$ cat src/rtl/load_v_stream_pkg.sv
// Shared types and helpers for the load_v_stream tile loader.
package load_v_stream_pkg;

    // Width of one element in bits; the loader moves bytes.
    localparam int unsigned ELEM_BITS = 8;

    typedef enum logic [2:0] {
        ST_IDLE,
        ST_FETCH,
        ST_WAIT_DATA,
        ST_PRESENT,
        ST_DONE
    } state_e;

    // Number of tiles needed to hold len elements (ceiling division).
    function automatic int unsigned num_tiles(input int unsigned len, input int unsigned tile_elems);
        return (len + tile_elems - 1) / tile_elems;
    endfunction

endpackage

$ cat src/rtl/load_v_stream_rd_lat_pipe.sv
// Fixed-latency tracker of issued reads: {valid, beat index} delayed by LATENCY cycles.
module load_v_stream_rd_lat_pipe #(
    parameter int unsigned LATENCY = 1,
    parameter int unsigned IDX_W   = 3
) (
    input  logic             clk,
    input  logic             rst,
    input  logic             valid_i,
    input  logic [IDX_W-1:0] idx_i,
    output logic             valid_o,
    output logic [IDX_W-1:0] idx_o
);

    logic [LATENCY-1:0]            valid_q;
    logic [LATENCY-1:0][IDX_W-1:0] idx_q;

    // Shift register; reset flushes every in-flight read so late data is dropped.
    always_ff @(posedge clk or posedge rst) begin
        if (rst) begin
            valid_q <= '0;
            idx_q   <= '0;
        end else begin
            valid_q[0] <= valid_i;
            idx_q[0]   <= idx_i;
            for (int unsigned s = 1; s < LATENCY; s++) begin
                valid_q[s] <= valid_q[s-1];
                idx_q[s]   <= idx_q[s-1];
            end
        end
    end

    assign valid_o = valid_q[LATENCY-1];
    assign idx_o   = idx_q[LATENCY-1];

endmodule

$ cat src/rtl/load_v_stream.sv
// Vector load streamer: fetches length bytes from DRAM in BEAT_BYTES beats and
// streams zero-padded TILE_ELEMS-element tiles over valid/ready.
// Optional stall counter output enabled by LOAD_V_STREAM_STALL_CNT_EN.
module load_v_stream
    import load_v_stream_pkg::*;
#(
    parameter int unsigned TILE_ELEMS  = 32,
    parameter int unsigned DATA_WIDTH  = 8,
    parameter int unsigned BEAT_BYTES  = 4,
    parameter int unsigned ADDR_WIDTH  = 24,
    parameter int unsigned LEN_WIDTH   = 16,
    parameter int unsigned MEM_LATENCY = 1
) (
    input  logic                             clk,
    input  logic                             rst,
    input  logic                             start_valid,
    output logic                             start_ready,
    input  logic [ADDR_WIDTH-1:0]            dram_addr,
    input  logic [LEN_WIDTH-1:0]             length,
    output logic                             mem_rd_en,
    output logic [ADDR_WIDTH-1:0]            mem_addr,
    input  logic [BEAT_BYTES*8-1:0]          mem_rdata,
    output logic [TILE_ELEMS*DATA_WIDTH-1:0] tile_data,
    output logic                             tile_valid,
    input  logic                             tile_ready,
    output logic                             tile_last,
    output logic                             done,
    output logic                             busy,
    output logic                             err_misaligned
`ifdef LOAD_V_STREAM_STALL_CNT_EN
    ,
    output logic [31:0]                      stall_cycles
`endif
);

    localparam int unsigned BEATS  = TILE_ELEMS / BEAT_BYTES;
    localparam int unsigned BIDX_W = (BEATS > 1) ? $clog2(BEATS) : 1;
    localparam int unsigned EIDX_W = LEN_WIDTH + 1;
    localparam int unsigned TILE_W = TILE_ELEMS * DATA_WIDTH;

    if (DATA_WIDTH != ELEM_BITS) begin : g_bad_data_width
        $fatal(1, "load_v_stream: DATA_WIDTH must be 8");
    end

    state_e                  state_q, state_d;
    logic [ADDR_WIDTH-1:0]   addr_q, addr_d;
    logic [LEN_WIDTH-1:0]    len_q, len_d;
    logic [EIDX_W-1:0]       base_q, base_d;
    logic [EIDX_W-1:0]       tiles_q, tiles_d;
    logic [BIDX_W-1:0]       beat_q, beat_d;
    logic [TILE_W-1:0]       tile_q, tile_d;
    logic                    rd_en_q, rd_en_d;
    logic                    tvalid_q, tvalid_d;
    logic                    tlast_q, tlast_d;
    logic                    done_q, done_d;
    logic                    err_q, err_d;
    logic                    sready_q, sready_d;
    logic                    busy_q, busy_d;
    logic                    pipe_valid;
    logic [BIDX_W-1:0]       pipe_idx;
    logic                    misaligned_c;

    load_v_stream_rd_lat_pipe #(
        .LATENCY (MEM_LATENCY),
        .IDX_W   (BIDX_W)
    ) u_rd_lat_pipe (
        .clk     (clk),
        .rst     (rst),
        .valid_i (rd_en_q),
        .idx_i   (beat_q),
        .valid_o (pipe_valid),
        .idx_o   (pipe_idx)
    );

    assign misaligned_c = (dram_addr % ADDR_WIDTH'(BEAT_BYTES)) != '0;

    // Next-state, tile capture and registered-output decode.
    always_comb begin
        state_d  = state_q;
        addr_d   = addr_q;
        len_d    = len_q;
        base_d   = base_q;
        tiles_d  = tiles_q;
        beat_d   = beat_q;
        tile_d   = tile_q;
        err_d    = 1'b0;

        case (state_q)
            ST_IDLE, ST_DONE: begin
                state_d = ST_IDLE;
                if (start_valid) begin
                    addr_d  = dram_addr;
                    len_d   = length;
                    base_d  = '0;
                    beat_d  = '0;
                    tiles_d = EIDX_W'(num_tiles(32'(length), TILE_ELEMS));
                    if (misaligned_c) begin
                        err_d = 1'b1;
                    end else if (length == '0) begin
                        state_d = ST_DONE;
                    end else begin
                        state_d = ST_FETCH;
                    end
                end
            end
            ST_FETCH: begin
                addr_d = addr_q + ADDR_WIDTH'(BEAT_BYTES);
                beat_d = beat_q + BIDX_W'(1);
                if (beat_q == BIDX_W'(BEATS - 1)) begin
                    state_d = ST_WAIT_DATA;
                end
            end
            ST_WAIT_DATA: begin
                if (pipe_valid && (pipe_idx == BIDX_W'(BEATS - 1))) begin
                    state_d = ST_PRESENT;
                end
            end
            ST_PRESENT: begin
                if (tile_ready) begin
                    tiles_d = tiles_q - EIDX_W'(1);
                    if (tiles_q == EIDX_W'(1)) begin
                        state_d = ST_DONE;
                    end else begin
                        state_d = ST_FETCH;
                        base_d  = base_q + EIDX_W'(TILE_ELEMS);
                        beat_d  = '0;
                    end
                end
            end
            default: state_d = ST_IDLE;
        endcase

        // Returning beat lands in its slot; elements past the command length read as zero.
        if (pipe_valid) begin
            for (int unsigned b = 0; b < BEATS; b++) begin
                if (pipe_idx == BIDX_W'(b)) begin
                    for (int unsigned i = 0; i < BEAT_BYTES; i++) begin
                        tile_d[(b*BEAT_BYTES+i)*ELEM_BITS +: ELEM_BITS] =
                            ((base_q + EIDX_W'(b*BEAT_BYTES+i)) < EIDX_W'(len_q)) ?
                            mem_rdata[i*ELEM_BITS +: ELEM_BITS] : '0;
                    end
                end
            end
        end

        rd_en_d  = (state_d == ST_FETCH);
        tvalid_d = (state_d == ST_PRESENT);
        tlast_d  = (state_d == ST_PRESENT) && (tiles_d == EIDX_W'(1));
        done_d   = (state_d == ST_DONE);
        sready_d = (state_d == ST_IDLE) || (state_d == ST_DONE);
        busy_d   = (state_d != ST_IDLE);
    end

    // State, datapath and output registers.
    always_ff @(posedge clk or posedge rst) begin
        if (rst) begin
            state_q  <= ST_IDLE;
            addr_q   <= '0;
            len_q    <= '0;
            base_q   <= '0;
            tiles_q  <= '0;
            beat_q   <= '0;
            tile_q   <= '0;
            rd_en_q  <= 1'b0;
            tvalid_q <= 1'b0;
            tlast_q  <= 1'b0;
            done_q   <= 1'b0;
            err_q    <= 1'b0;
            sready_q <= 1'b1;
            busy_q   <= 1'b0;
        end else begin
            state_q  <= state_d;
            addr_q   <= addr_d;
            len_q    <= len_d;
            base_q   <= base_d;
            tiles_q  <= tiles_d;
            beat_q   <= beat_d;
            tile_q   <= tile_d;
            rd_en_q  <= rd_en_d;
            tvalid_q <= tvalid_d;
            tlast_q  <= tlast_d;
            done_q   <= done_d;
            err_q    <= err_d;
            sready_q <= sready_d;
            busy_q   <= busy_d;
        end
    end

    assign start_ready    = sready_q;
    assign mem_rd_en      = rd_en_q;
    assign mem_addr       = addr_q;
    assign tile_data      = tile_q;
    assign tile_valid     = tvalid_q;
    assign tile_last      = tlast_q;
    assign done           = done_q;
    assign busy           = busy_q;
    assign err_misaligned = err_q;

`ifdef LOAD_V_STREAM_STALL_CNT_EN
    logic [31:0] stall_q;

    // Saturating count of backpressured presentation cycles, cleared per command.
    always_ff @(posedge clk or posedge rst) begin
        if (rst) begin
            stall_q <= '0;
        end else if (sready_q && start_valid) begin
            stall_q <= '0;
        end else if (tvalid_q && !tile_ready && (stall_q != '1)) begin
            stall_q <= stall_q + 32'd1;
        end
    end

    assign stall_cycles = stall_q;
`endif

endmodule

$ cat config.mk
export PLATFORM = asap7
export DESIGN_NAME = load_v_stream
export DESIGN_NICKNAME = d
export VERILOG_FILES = /design/src/rtl/load_v_stream_pkg.sv /design/src/rtl/load_v_stream_rd_lat_pipe.sv /design/src/rtl/load_v_stream.sv
export SDC_FILE = /design/constraint.sdc
export NUM_CORES = 1
export LEC_CHECK = 0
export BUFFER_PORTS_ARGS = -buffer_cell BUFx2_ASAP7_75t_R
export CORE_MARGIN = 0.75
export CORE_UTILIZATION = 45
export CORNER = BC
export CTS_CLUSTER_SIZE = 20
export DETAILED_ROUTE_END_ITERATION = 12
export GPL_TIMING_DRIVEN = 0
export PLACE_DENSITY = 0.68
export REMOVE_ABC_BUFFERS = 1
export SLEW_MARGIN = 10
export SYNTH_ARGS = -nofsm -noshare
export SYNTH_HDL_FRONTEND = slang
export SYNTH_HIERARCHICAL = 1
export SYNTH_MINIMUM_KEEP_SIZE = 0
export SYNTH_SLANG_ARGS = --single-unit
export TNS_END_PERCENT = 100
$ cat constraint.sdc
# times in ps, capacitances in fF
create_clock -name clk -period 1990 [get_ports clk]
set_input_delay 199 -clock clk [delete_from_list [all_inputs] [get_ports clk]]
set_output_delay 199 -clock clk [all_outputs]
set_load 2 [all_outputs]
Word-level counts from Yosys, hierarchy flattened --
Cells that the tools add are included.
Storage, ports and cells: register bits 347, input port bits 76, output and inout bits 287, logic and storage cells 193
Operators by class: add/subtract/negate cells 37, magnitude comparators 32, equal/unequal tests 20, multiplexer cells 56, reductions and logical operators 25
Operators with widths (number):
- $lt 17x16->1 | 32
- $add 17x5->17 const B | 16
- $mux 8 | 32
- $add 17x4->17 const B | 8
- $mux 17 | 5
- $add 17x3->17 const B | 4
- $pmux 17 s2 | 2
- $pmux 24 s2 | 1
- $add 17x2->17 const B | 2
- $eq 17x1->1 const B | 2
- $mux 3 | 10
- $add 24x3->24 const B | 1
- $mux 24 | 1
- $reduce_bool 24->1 | 1
- $eq 3x3->1 const B | 7
- $reduce_and 2->1 | 10
- $sub 17x1->18 const B | 1
- $add 16x6->17 const B | 1
- $add 17x1->17 const B | 1
- $add 17x6->17 const B | 1
- $sub 17x1->17 const B | 1
- $logic_not 16->1 | 1
- $eq 3x2->1 const B | 5
- $pmux 3 s4 | 1
- 12 further kinds | 24

Logic depth before layout (Yosys ltp) --
Gate-level depths: netlist of the first run.
depth after elaboration 7, gate-level depth with buffers 10, mapped depth without buffers 7

Modules after synthesis --
Netlist of the first run, hierarchy kept.
Modules (own cells, without submodules):
- load_v_stream | instances 1, cells each 1523, area each 232.201 um2, seq. area each 127.750 um2
- load_v_stream_rd_lat_pipe | instances 1, cells each 10, area each 1.925 um2, seq. area each 1.516 um2

Worst setup path after synthesis of the first run --
No wires, ideal clock.
kind input -> register, start input port start_valid, end register base_q[14], arrival 383.6 ps, path slack 1591.8 ps, stages on the path 8, buffers on the path 1, path through NAND3x1 OA31x2 AO21x1 OR3x1 BUFx3 OR5x1 XNOR2x2 AND2x2
On the way: longest elaborated chain between the ends 2
RTL lines:
- start: declaration | line load_v_stream.sv:16 | input logic start_valid,
- $ne 2x2->1 (no source line)
- $reduce_and 4->1 (no source line)
- end signal: assignment | line load_v_stream.sv:175 | base_q <= base_d;
- end: declaration | line load_v_stream.sv:48 | logic [EIDX_W-1:0] base_q, base_d;
No other way between the ends. A chain may end at the register's enable or synchronous reset.

Worst setup path in the final report of the first run --
Same ends and word-level chain as after synthesis.

==> results of run 1 <==
-- cells in the mapped netlist (2+ instances only) --
cell / number
OA31x2: 3
INVx3: 5
OAI21x1: 13
BUFx3: 9
NAND2x1: 49
AO222x2: 2
OR3x1: 38
AOI21x1: 5
XOR2x2: 9
AND5x1: 6
INVx1: 349
OA22x2: 3
NOR2x1: 38
AND2x2: 31
OAI22x1: 9
AOI211x1: 3
XNOR2x2: 18
AO22x1: 142
OA21x2: 23
OA211x2: 37
AO32x1: 70
OR5x1: 10
AOI221x1: 5
OR4x1: 12
AND4x1: 32
NAND3x1: 5
AO21x1: 83
AND3x1: 60
TIEHIx1: 2
AO211x2: 2
DFFASRHQNx1: 341
BUFx2: 70
OR2x2: 33
AO221x1: 7
-- metrics by stage --
step / std cells / cell area (um^2)
after floorplan: 1793 / 243
after global placement: 2323 / 274
after detailed placement: 2333 / 277
after CTS: 2357 / 284
after global routing: 2359 / 285
final: 2359 / 285
-- cell type report --
cell class / instances / area (um^2)
clock buffer: 21 / 6.30
clock inverter: 3 / 0.423
fill: 2602 / 232
inverter: 355 / 15.7
multi-input combinational: 756 / 83.3
sequential: 341 / 129
tap: 168 / 4.90
tie: 341 / 14.9
timing repair buffer: 374 / 29.7
-- kinds of logic after synthesis --
| logic type | synth area share |
|---|---|
| buffers and inverters | 0.0922 |
| AO/OA/AOI/OAI | 0.210 |
| flip-flops | 0.552 |
| AND/OR/NAND/NOR | 0.127 |
| XOR/XNOR | 0.0185 |
| other | 0.000374 |
-- flip-flops by register name, indices dropped and copies added, names as in the netlist --
name                   flops
tile_data                256
mem_rd_en                  1
mem_addr                  24
base_q                    12
err_misaligned             1
state_q                    2
len_q                     16
beat_q                     3
u_rd_lat_pipe/idx_o        3
start_ready                1
done                       1
tile_last                  1
busy                       1
tile_valid                 1
tiles_q                   17
u_rd_lat_pipe/valid_o      1
-- worst register-to-register path: stages, from the launching register on --
cell	delay [ps]
DFFASRHQNx1	65
NAND3x2	62
OA31x2	55
AO21x1	26
OR3x1	41
OR5x1	46
XNOR2x2	25
AND2x2	14
-- layout by cell type (no fill, tap or decap), types with 13 or more instances in the layout --
master,netlist,final
DFFASRHQNx1,341,341
AO22x1,142,142
NAND2x1,49,49
BUFx16f,0,26
OR2x2,33,33
INVx1,349,348
OA21x2,23,23
AO32x1,70,70
AND2x2,31,31
XNOR2x2,18,18
AO21x1,83,83
NOR2x1,38,38
OAI21x1,13,13
TIEHIx1,2,341
AND4x1,32,32
BUFx2,70,362
AND3x1,60,59
OR3x1,38,38
OA211x2,37,37
-- per-layer routing --
| metal | wire length, um | vias to the layer above | global-route usage | share of wire |
|---|---|---|---|---|
| M1 | - | 6166 | - | - |
| M2 | 2040 | 10100 | 0.276 | 0.34 |
| M3 | 2970 | 1394 | 0.248 | 0.49 |
| M4 | 751 | 258 | 0.0354 | 0.13 |
| M5 | 233 | 0 | 0.0245 | 0.039 |
| M6 | 0 | 0 | 0 | 0 |
| M7 | 0 | - | 0 | 0 |
-- where the power goes --
group	internal (mW)	switching (mW)
Clock	0.0916	0.0898
Combinational	0.264	0.299
Sequential	0.405	0.0616
-- worst paths after layout --
check                                        end        start  slack [ps]  depth (start not counted)
max in group asynchronous         tile_data[151]          rst        1717                          5
setup reg to reg                      base_q[14]   state_q[0]        1640                          7
setup / recovery                      base_q[14]  start_valid        1575                          8
hold reg to reg            u_rd_lat_pipe/valid_o    mem_rd_en          31                          1
hold / removal             u_rd_lat_pipe/valid_o    mem_rd_en          31                          1
min in group asynchronous  u_rd_lat_pipe/valid_o          rst         131                          2
==> flow_results.xml, run 1 <==
<?xml version="1.0" encoding="UTF-8"?>
<metrics>
  <group name="outcome">
    <metric name="run_status" unit="">complete, no violations</metric>
  </group>
  <group name="logic_synthesis">
    <metric name="yosysUniqueCellTypes" unit="">43</metric>
    <metric name="part_of_the_yosys_area_used_for_sequential_elements" unit="">0.552</metric>
    <metric name="ys.flop_type" unit="">DFFASRHQNx1</metric>
    <metric name="ys_ff_latch" unit="">341</metric>
    <metric name="synth.top_cell.area_share" unit="">0.552</metric>
    <metric name="yosys.area.top_type" unit="">DFFASRHQNx1</metric>
    <metric name="synth_area" unit="um^2">234</metric>
    <metric name="syn_inst" unit="">1533</metric>
    <metric name="yosysWarnings" unit="">33</metric>
    <metric name="synth_async_sr_flop_share" unit="">1.00</metric>
    <metric name="synth_area_per_cell" unit="um^2">0.153</metric>
    <metric name="post_synth_main_area_contributors" unit="">DFFASRHQNx1, AO22x1, INVx1</metric>
  </group>
  <group name="power">
    <metric name="leakage" unit="nW">121</metric>
    <metric name="pwr_density_cell" unit="nW/um^2">4250</metric>
    <metric name="max-vdd-ir-drop" unit="mV">1.15</metric>
    <metric name="finalPower" unit="mW">1.21</metric>
  </group>
  <group name="clock_network">
    <metric name="clock_tree.htree_level_count" unit="">1</metric>
    <metric name="clkLatencyLatePin" unit="ps">70</metric>
    <metric name="number_of_clock_buffers_inserted_by_tritoncts" unit="">21</metric>
    <metric name="clkSinkCount" unit="">341</metric>
    <metric name="clock_transition_time_at_the_flip_flop_clock_pins_of_the_worst_setup_and_hold_paths" unit="ps">14</metric>
    <metric name="clock_root_buffer" unit="">BUFx8</metric>
    <metric name="cts_max_path_buffers" unit="">3</metric>
    <metric name="cts_hold_repair.buffers" unit="">0</metric>
    <metric name="cts_tree" unit="">done</metric>
    <metric name="post-cts-setup-buffer-count" unit="">0</metric>
    <metric name="cts_resized" unit="">0</metric>
  </group>
  <group name="grt">
    <metric name="grt_first_pass_wirelength" unit="um">8900</metric>
    <metric name="pin_count_of_the_biggest_net_entering_global_routing" unit="">57</metric>
    <metric name="grt.total_usage" unit="">0.119</metric>
    <metric name="grt_overflow_total" unit="">0</metric>
    <metric name="first_global_vias" unit="">15900</metric>
  </group>
  <group name="place">
    <metric name="globalplace.congestion" unit="">0.573</metric>
    <metric name="dp_hpwl" unit="um">4310</metric>
    <metric name="preCtsSetupSlack" unit="ps">1485</metric>
    <metric name="io_buffer_count" unit="">362</metric>
  </group>
  <group name="die">
    <metric name="fp.coreArea" unit="um^2">517</metric>
    <metric name="die_area" unit="um^2">591</metric>
    <metric name="starting_density" unit="">0.453</metric>
    <metric name="rows" unit="">84</metric>
    <metric name="die_ht" unit="um">24.3</metric>
    <metric name="io_pins" unit="">363</metric>
    <metric name="fp.dieW" unit="um">24.3</metric>
  </group>
  <group name="setup_path">
    <metric name="path_cells" unit="">BUFx2 -&gt; NAND3x2 -&gt; OA31x2 -&gt; AO21x1 -&gt; OR3x1 -&gt; OR5x1 -&gt; XNOR2x2 -&gt; AND2x2</metric>
    <metric name="crit_path_top_delay_cell" unit="">OA31x2</metric>
    <metric name="timing.critical_path.buf_inv" unit="">1</metric>
    <metric name="critPathMaxStageDelay" unit="ps">48</metric>
    <metric name="path_class" unit="">in2reg</metric>
    <metric name="timing.critical_path.arrival" unit="ps">468</metric>
    <metric name="worst-endpoint-required" unit="ps">2043</metric>
    <metric name="cp-end-kind" unit="">flop</metric>
    <metric name="path_delay_family" unit="">simple AND/OR/NAND/NOR gates</metric>
    <metric name="critical_path.startpoint_type" unit="">input port</metric>
    <metric name="critPathMaxFanout" unit="">55</metric>
  </group>
  <group name="sta">
    <metric name="fin_setup_tns" unit="ps">0</metric>
    <metric name="worst_slew_margin_rel" unit="">0.240</metric>
    <metric name="hold_slack" unit="ps">31.4</metric>
    <metric name="timing.fmax" unit="MHz">2410</metric>
    <metric name="setup_slack" unit="ps">1575</metric>
    <metric name="timing.final.max_slew_violations" unit="">0</metric>
    <metric name="layout_min_cycle_time" unit="ps">415</metric>
    <metric name="rsz0062_at_grt" unit="">false</metric>
    <metric name="setup_viol" unit="">0</metric>
    <metric name="worstMarginPinSlew" unit="ps">243</metric>
    <metric name="clock_skew" unit="ps">7.08</metric>
    <metric name="timing.final.crit_share" unit="">0.209</metric>
    <metric name="finalHoldViolCount" unit="">0</metric>
  </group>
  <group name="final_layout">
    <metric name="number_of_nets_in_the_layout" unit="">2266</metric>
    <metric name="post_route_cells_drive_above_1_share" unit="">0.263</metric>
    <metric name="area_delta_synth_final" unit="%">21.5</metric>
    <metric name="finish.utilization" unit="">0.551</metric>
    <metric name="antennaDiodeCount" unit="">0</metric>
  </group>
  <group name="route">
    <metric name="dr_total_vias" unit="">17900</metric>
    <metric name="drt_iter0_markers" unit="">347</metric>
    <metric name="detail_route.wirelength" unit="um">6000</metric>
    <metric name="dr.pass1.iters" unit="">5</metric>
    <metric name="post-route-drc-count" unit="">0</metric>
    <metric name="detail_route.wl_per_cell" unit="um">2.54</metric>
    <metric name="drtAntennaViolNets" unit="">0</metric>
    <metric name="vias_per_cell" unit="">7.58</metric>
  </group>
  <group name="job">
    <metric name="max_cap_violations" unit="">0</metric>
  </group>
  <group name="worst_hold_path">
    <metric name="worstHoldPathType" unit="">reg2reg</metric>
  </group>
</metrics>
Power figures use the tool's default switching activity.
==> run 2: changes to the inputs <==
clock period = 426 ps   (was 1990 ps; I/O delays follow)
==> run 2 against run 1 <==
Net effect:
- die area is the same
- cell count is 3.6% higher
- routed wire length rose by 1.1%
- via count is 1.1% higher
- cell area up 2.2%
- critical path type is now reg2reg
- critical endpoint unchanged
- largest cell class unchanged
==> flow_results.xml, run 2 (synthesis results as in run 1) <==
<?xml version="1.0" encoding="UTF-8"?>
<metrics>
  <group name="setup_path">
    <metric name="reg2reg_slack" unit="ps">78</metric>
    <metric name="rr_worst_depth" unit="">7</metric>
    <metric name="critPathMaxStageDelay" unit="ps">65</metric>
    <metric name="critical_path.reg2reg.startpoint" unit="">state_q[0]</metric>
    <metric name="capture_instance_of_the_worst_register_to_register_path" unit="">base_q[14]</metric>
    <metric name="timing.critical_path.arrival" unit="ps">402</metric>
    <metric name="critPathMaxFanout" unit="">55</metric>
    <metric name="path_class" unit="">reg2reg</metric>
    <metric name="critical_path.startpoint_type" unit="">flop</metric>
    <metric name="crit_path_top_delay_cell" unit="">DFFASRHQNx1</metric>
    <metric name="cp-end-kind" unit="">flop</metric>
    <metric name="worst-endpoint-required" unit="ps">480</metric>
    <metric name="path_cells" unit="">NAND3x2 -&gt; OA31x2 -&gt; AO21x1 -&gt; OR3x1 -&gt; OR5x1 -&gt; XNOR2x2 -&gt; AND2x2</metric>
  </group>
  <group name="sta">
    <metric name="setup_viol" unit="">0</metric>
    <metric name="finalHoldViolCount" unit="">0</metric>
    <metric name="timing.final.crit_share" unit="">0.816</metric>
    <metric name="timing.final.max_slew_violations" unit="">0</metric>
    <metric name="layout_min_cycle_time" unit="ps">348</metric>
    <metric name="rsz0062_at_grt" unit="">false</metric>
    <metric name="clock_skew" unit="ps">8.39</metric>
    <metric name="worstMarginPinSlew" unit="ps">244</metric>
    <metric name="timing.fmax" unit="MHz">2880</metric>
    <metric name="worst_slew_margin_rel" unit="">0.238</metric>
  </group>
  <group name="die">
    <metric name="fp.coreArea" unit="um^2">517</metric>
    <metric name="die_ht" unit="um">24.3</metric>
    <metric name="rows" unit="">84</metric>
    <metric name="starting_density" unit="">0.453</metric>
    <metric name="fp.dieW" unit="um">24.3</metric>
    <metric name="io_pins" unit="">363</metric>
    <metric name="die_area" unit="um^2">591</metric>
  </group>
  <group name="final_layout">
    <metric name="final_layout_fill_cell_count" unit="">2595</metric>
    <metric name="most-common-layout-cells" unit="">BUFx2, INVx1, DFFASRHQNx1, TIEHIx1, AO22x1</metric>
    <metric name="antennaDiodeCount" unit="">0</metric>
    <metric name="largest_register_ffs" unit="">256</metric>
    <metric name="post_route_cells_drive_above_1_share" unit="">0.290</metric>
    <metric name="number_of_nets_in_the_layout" unit="">2350</metric>
    <metric name="final_common_cell" unit="">BUFx2</metric>
    <metric name="flip_flop_and_latch_area" unit="um^2">129</metric>
    <metric name="finalNonFillerCells" unit="">2443</metric>
    <metric name="area_delta_synth_final" unit="%">24.1</metric>
    <metric name="multi_input_logic_area" unit="um^2">83.3</metric>
    <metric name="finish.utilization" unit="">0.562</metric>
  </group>
  <group name="clock_network">
    <metric name="cts_max_path_buffers" unit="">3</metric>
    <metric name="cts_tree" unit="">done</metric>
    <metric name="clkSinkCount" unit="">341</metric>
    <metric name="cts_resized" unit="">0</metric>
    <metric name="clock_tree.htree_level_count" unit="">1</metric>
    <metric name="clock_root_buffer" unit="">BUFx8</metric>
    <metric name="clock_transition_time_at_the_flip_flop_clock_pins_of_the_worst_setup_and_hold_paths" unit="ps">14</metric>
    <metric name="number_of_clock_buffers_inserted_by_tritoncts" unit="">21</metric>
    <metric name="clkLatencyLatePin" unit="ps">71</metric>
  </group>
  <group name="route">
    <metric name="drtAntennaViolNets" unit="">0</metric>
    <metric name="post-route-drc-count" unit="">0</metric>
    <metric name="detail_route.wirelength" unit="um">6060</metric>
    <metric name="dr.pass1.iters" unit="">4</metric>
    <metric name="vias_per_cell" unit="">7.40</metric>
    <metric name="dr_total_vias" unit="">18100</metric>
    <metric name="drt_iter0_markers" unit="">433</metric>
    <metric name="detail_route.wl_per_cell" unit="um">2.48</metric>
  </group>
  <group name="grt">
    <metric name="grt_first_pass_wirelength" unit="um">9050</metric>
    <metric name="grt.total_usage" unit="">0.121</metric>
    <metric name="first_global_vias" unit="">16300</metric>
    <metric name="pin_count_of_the_biggest_net_entering_global_routing" unit="">57</metric>
    <metric name="grt_overflow_total" unit="">0</metric>
  </group>
  <group name="power">
    <metric name="leakage" unit="nW">124</metric>
    <metric name="pwr_density_cell" unit="nW/um^2">19500</metric>
    <metric name="max-vdd-ir-drop" unit="mV">5.30</metric>
  </group>
  <group name="worst_hold_path">
    <metric name="worstHoldPathType" unit="">in2reg</metric>
    <metric name="endpoint_with_the_worst_hold_slack" unit="">tile_data[83]</metric>
    <metric name="worstHoldPathCells" unit="">3</metric>
    <metric name="worst_hold_startpoint" unit="">mem_rdata[19]</metric>
  </group>
  <group name="place">
    <metric name="io_buffer_count" unit="">362</metric>
    <metric name="placedCellCount" unit="">2333</metric>
    <metric name="dp_hpwl" unit="um">4310</metric>
    <metric name="globalplace.congestion" unit="">0.573</metric>
  </group>
  <group name="outcome">
    <metric name="run_status" unit="">complete, no violations</metric>
  </group>
  <group name="job">
    <metric name="max_cap_violations" unit="">0</metric>
  </group>
</metrics>
## run 2: metrics by stage
| step | TNS (ps) | setup slack, ps | hold WS (ps) | instance area (um^2) | power (mW) |
|---|---|---|---|---|---|
| 2_1_floorplan | -88677 | -486 | 28.7 | 243 | 4.01 |
| 3_3_place_gp | -146167 | -692 | 34.2 | 274 | 4.84 |
| 3_5_place_dp | 0 | 65.1 | 34.6 | 277 | 4.82 |
| 4_1_cts | 0 | 62.7 | 0.495 | 290 | 5.68 |
| 5_1_grt | 0 | 68.4 | 0.642 | 291 | 5.86 |
| 6_report | 0 | 78.3 | 2.74 | 291 | 5.68 |
## run 2: area by class of cell
cell class	instances	share of cell area
clock buffer	21	0.0217
clock inverter	3	0.00145
sequential	341	0.445
tie	341	0.0513
inverter	355	0.0541
tap	168	0.0169
multi-input combinational	756	0.287
timing repair buffer	458	0.123
## run 2: worst max-delay path by stage
stage / from / to / slack (ps) / cells past startpoint
finish: state_q[0] / base_q[14] / 78 / 7
global route: state_q[0] / base_q[14] / 68 / 7
CTS: state_q[0] / tile_last / 63 / 7
detailed placement: state_q[0] / tile_last / 65 / 7
global placement: rst / start_ready / -692 / 2
floorplan: rst / start_ready / -486 / 1
## run 2: timing repair
action / in CTS / in global routing
setup buffers: 0 / 0
hold endpoints to repair: 297 / 5
hold buffers: 81 / 3
## run 2: worst max-delay path: cells and delay by family (launching register included)
family	cells	cell delay, ps
simple gates	4	164
xor+xnor	1	24
compound gates	2	73
flops	1	65
## run 2: where the power goes
group,internal [mW],leakage [nW],switching (mW)
Sequential,1.89,38.3,0.288
Combinational,1.25,79.4,1.40
Clock,0.428,6.70,0.419
## run 2: per-layer routing
layer / up-vias / GRT usage / wire length [um]
M7: - / 0 / 0
M6: 0 / 0 / 0
M5: 0 / 0.0240 / 233
M4: 272 / 0.0357 / 777
M3: 1466 / 0.255 / 3030
M2: 9996 / 0.277 / 2020
M1: 6334 / - / -
==> run 3: changes to the inputs <==
clock period = 320 ps   (was 426 ps; I/O delays follow)
==> run 3 against run 2 <==
Net effect:
- combinational power increased by 35%
- die area did not move
- maximum frequency rose by 12%
- routed wire length grew 3.4%
- worst setup slack got worse by 70 ps
- sequential power up 33%
- clock power rose by 33%
- non-clock buffer count increased by 86
- clock-buffer cell count unchanged
- cell count increased by 3.6%
- clock skew decreased by 0.93 ps
- critical path type unchanged
==> flow_results.xml, run 3 (synthesis results as in run 1) <==
<?xml version="1.0" encoding="UTF-8"?>
<metrics>
  <group name="power">
    <metric name="max-vdd-ir-drop" unit="mV">7.24</metric>
    <metric name="p_int" unit="mW">4.77</metric>
    <metric name="pwr_density_cell" unit="nW/um^2">25600</metric>
    <metric name="sequentialPowerShare" unit="">0.382</metric>
    <metric name="finalPower" unit="mW">7.61</metric>
    <metric name="leakage" unit="nW">129</metric>
    <metric name="sw_frac_of_total" unit="">0.373</metric>
    <metric name="clk_pwr_share" unit="">0.149</metric>
    <metric name="comb_power_share" unit="">0.470</metric>
    <metric name="power.net_switching" unit="mW">2.83</metric>
  </group>
  <group name="grt">
    <metric name="grt_overflow_total" unit="">0</metric>
    <metric name="grt.m4_usage" unit="">0.0356</metric>
    <metric name="grt_first_pass_wirelength" unit="um">9360</metric>
    <metric name="globalRoutem3Util" unit="">0.263</metric>
    <metric name="first_global_vias" unit="">16900</metric>
    <metric name="grt.total_usage" unit="">0.125</metric>
    <metric name="global_route.usage.m2" unit="">0.288</metric>
    <metric name="globalRoute.busiestLayer" unit="">M2</metric>
    <metric name="pin_count_of_the_biggest_net_entering_global_routing" unit="">57</metric>
  </group>
  <group name="sta">
    <metric name="rsz0062_at_grt" unit="">false</metric>
    <metric name="worstMarginPinSlew" unit="ps">242</metric>
    <metric name="setup_viol" unit="">0</metric>
    <metric name="finalHoldViolCount" unit="">0</metric>
    <metric name="timing.final.crit_share" unit="">0.973</metric>
    <metric name="timing.fmax" unit="MHz">3210</metric>
    <metric name="layout_min_cycle_time" unit="ps">311</metric>
    <metric name="clock_skew" unit="ps">7.46</metric>
    <metric name="setup_slack" unit="ps">8.80</metric>
    <metric name="timing.final.max_slew_violations" unit="">0</metric>
    <metric name="fin_setup_tns" unit="ps">0</metric>
    <metric name="worst_slew_margin_rel" unit="">0.243</metric>
  </group>
  <group name="place">
    <metric name="dp_hpwl" unit="um">4310</metric>
    <metric name="globalplace.congestion" unit="">0.573</metric>
    <metric name="preCtsSetupSlack" unit="ps">-40.9</metric>
    <metric name="io_buffer_count" unit="">362</metric>
  </group>
  <group name="outcome">
    <metric name="run_status" unit="">complete, no violations</metric>
  </group>
  <group name="die">
    <metric name="die_area" unit="um^2">591</metric>
    <metric name="rows" unit="">84</metric>
    <metric name="io_pins" unit="">363</metric>
    <metric name="die_ht" unit="um">24.3</metric>
    <metric name="starting_density" unit="">0.453</metric>
    <metric name="fp.dieW" unit="um">24.3</metric>
    <metric name="fp.coreArea" unit="um^2">517</metric>
  </group>
  <group name="clock_network">
    <metric name="number_of_clock_buffers_inserted_by_tritoncts" unit="">21</metric>
    <metric name="clock_transition_time_at_the_flip_flop_clock_pins_of_the_worst_setup_and_hold_paths" unit="ps">14</metric>
    <metric name="clkSinkCount" unit="">341</metric>
    <metric name="cts_tree" unit="">done</metric>
    <metric name="cts_max_path_buffers" unit="">3</metric>
    <metric name="clock_root_buffer" unit="">BUFx8</metric>
    <metric name="clkLatencyLatePin" unit="ps">71</metric>
    <metric name="clock_tree.htree_level_count" unit="">1</metric>
  </group>
  <group name="final_layout">
    <metric name="largest_register_ffs" unit="">256</metric>
    <metric name="antennaDiodeCount" unit="">0</metric>
    <metric name="most-common-layout-cells" unit="">BUFx2, INVx1, DFFASRHQNx1, TIEHIx1, AO22x1</metric>
    <metric name="post_route_cells_drive_above_1_share" unit="">0.317</metric>
    <metric name="final_common_cell" unit="">BUFx2</metric>
    <metric name="area_delta_synth_final" unit="%">26.9</metric>
    <metric name="number_of_nets_in_the_layout" unit="">2438</metric>
  </group>
  <group name="worst_hold_path">
    <metric name="worstHoldPathType" unit="">in2reg</metric>
  </group>
  <group name="route">
    <metric name="post-route-drc-count" unit="">0</metric>
    <metric name="detail_route.wirelength" unit="um">6270</metric>
    <metric name="dr_total_vias" unit="">18800</metric>
    <metric name="vias_per_cell" unit="">7.41</metric>
    <metric name="detail_route.wl_per_cell" unit="um">2.48</metric>
    <metric name="dr.pass1.iters" unit="">4</metric>
    <metric name="drtAntennaViolNets" unit="">0</metric>
    <metric name="drt_iter0_markers" unit="">473</metric>
  </group>
  <group name="setup_path">
    <metric name="timing.critical_path.arrival" unit="ps">366</metric>
    <metric name="worst-endpoint-required" unit="ps">375</metric>
    <metric name="critPathMaxFanout" unit="">9</metric>
    <metric name="cp-end-kind" unit="">flop</metric>
    <metric name="path_class" unit="">reg2reg</metric>
    <metric name="critical_path.startpoint_type" unit="">flop</metric>
  </group>
  <group name="job">
    <metric name="max_cap_violations" unit="">0</metric>
  </group>
</metrics>
## run 3: final timing paths
kind	start	to	slack (ps)	cells after the start
max in group asynchronous	rst	tile_data[17]	175	8
hold reg to reg	mem_rd_en	u_rd_lat_pipe/valid_o	33	1
min in group asynchronous	rst	u_rd_lat_pipe/valid_o	14	6
setup / recovery	state_q[0]	base_q[14]	9	7
hold / removal	tile_ready	tile_valid	2	4
setup reg to reg	state_q[0]	base_q[14]	9	7
## run 3: metal layers
| metal | vias to the layer above | wire length (um) |
|---|---|---|
| M5 | 0 | 264 |
| M1 | 6514 | - |
| M2 | 10400 | 2050 |
| M3 | 1547 | 3110 |
| M6 | 0 | 0 |
| M7 | - | 0 |
| M4 | 279 | 844 |
## run 3: timing repair
action | in CTS | in global routing
setup buffers | 1 | 3
gates cloned | 2 | 0
endpoints found under the setup margin | 74 | 3
gates resized for setup | 2 | 1
endpoints found under the hold margin | 332 | 0
hold buffers | 168 | 0
pin swaps | 1 | 0
## run 3: through the flow
stage               hold slack [ps]   util  instances  cell area, um^2
floorplan                      18.1      -       1793              243
global placement               34.2  0.531       2323              274
detailed placement             34.6  0.537       2333              277
CTS                           0.599  0.574       2528              297
global route                   1.77  0.575       2531              297
finish                         2.43  0.575       2531              297
## run 3: final cells by class
| cell class | instances | area (um^2) |
|---|---|---|
| fillers | 2561 | 220 |
| repair buffers | 544 | 41.9 |
| flip-flops and latches | 341 | 129 |
| well taps | 168 | 4.90 |
| inverters | 355 | 15.7 |
| clock inverters | 3 | 0.423 |
| clock buffers | 21 | 6.30 |
| tie cells | 341 | 14.9 |
| multi-input cells | 758 | 83.8 |
## run 3: power by group through the flow
stage	clock, mW	combinational (mW)	sequential (mW)
after CTS	1.14	3.56	2.91
after global placement	0	3.46	2.98
after floorplan	0	2.41	2.93
after global routing	1.18	3.73	2.94
after detailed placement	0	3.48	2.93
final	1.13	3.57	2.90
## run 3: worst max-delay path, cell delays in order (launching register included)
cell	delay (ps)
DFFASRHQNx1	76
INVx2	26
AND3x1	33
AO21x1	30
OR3x1	41
OR5x1	46
XNOR2x2	24
AND2x2	14
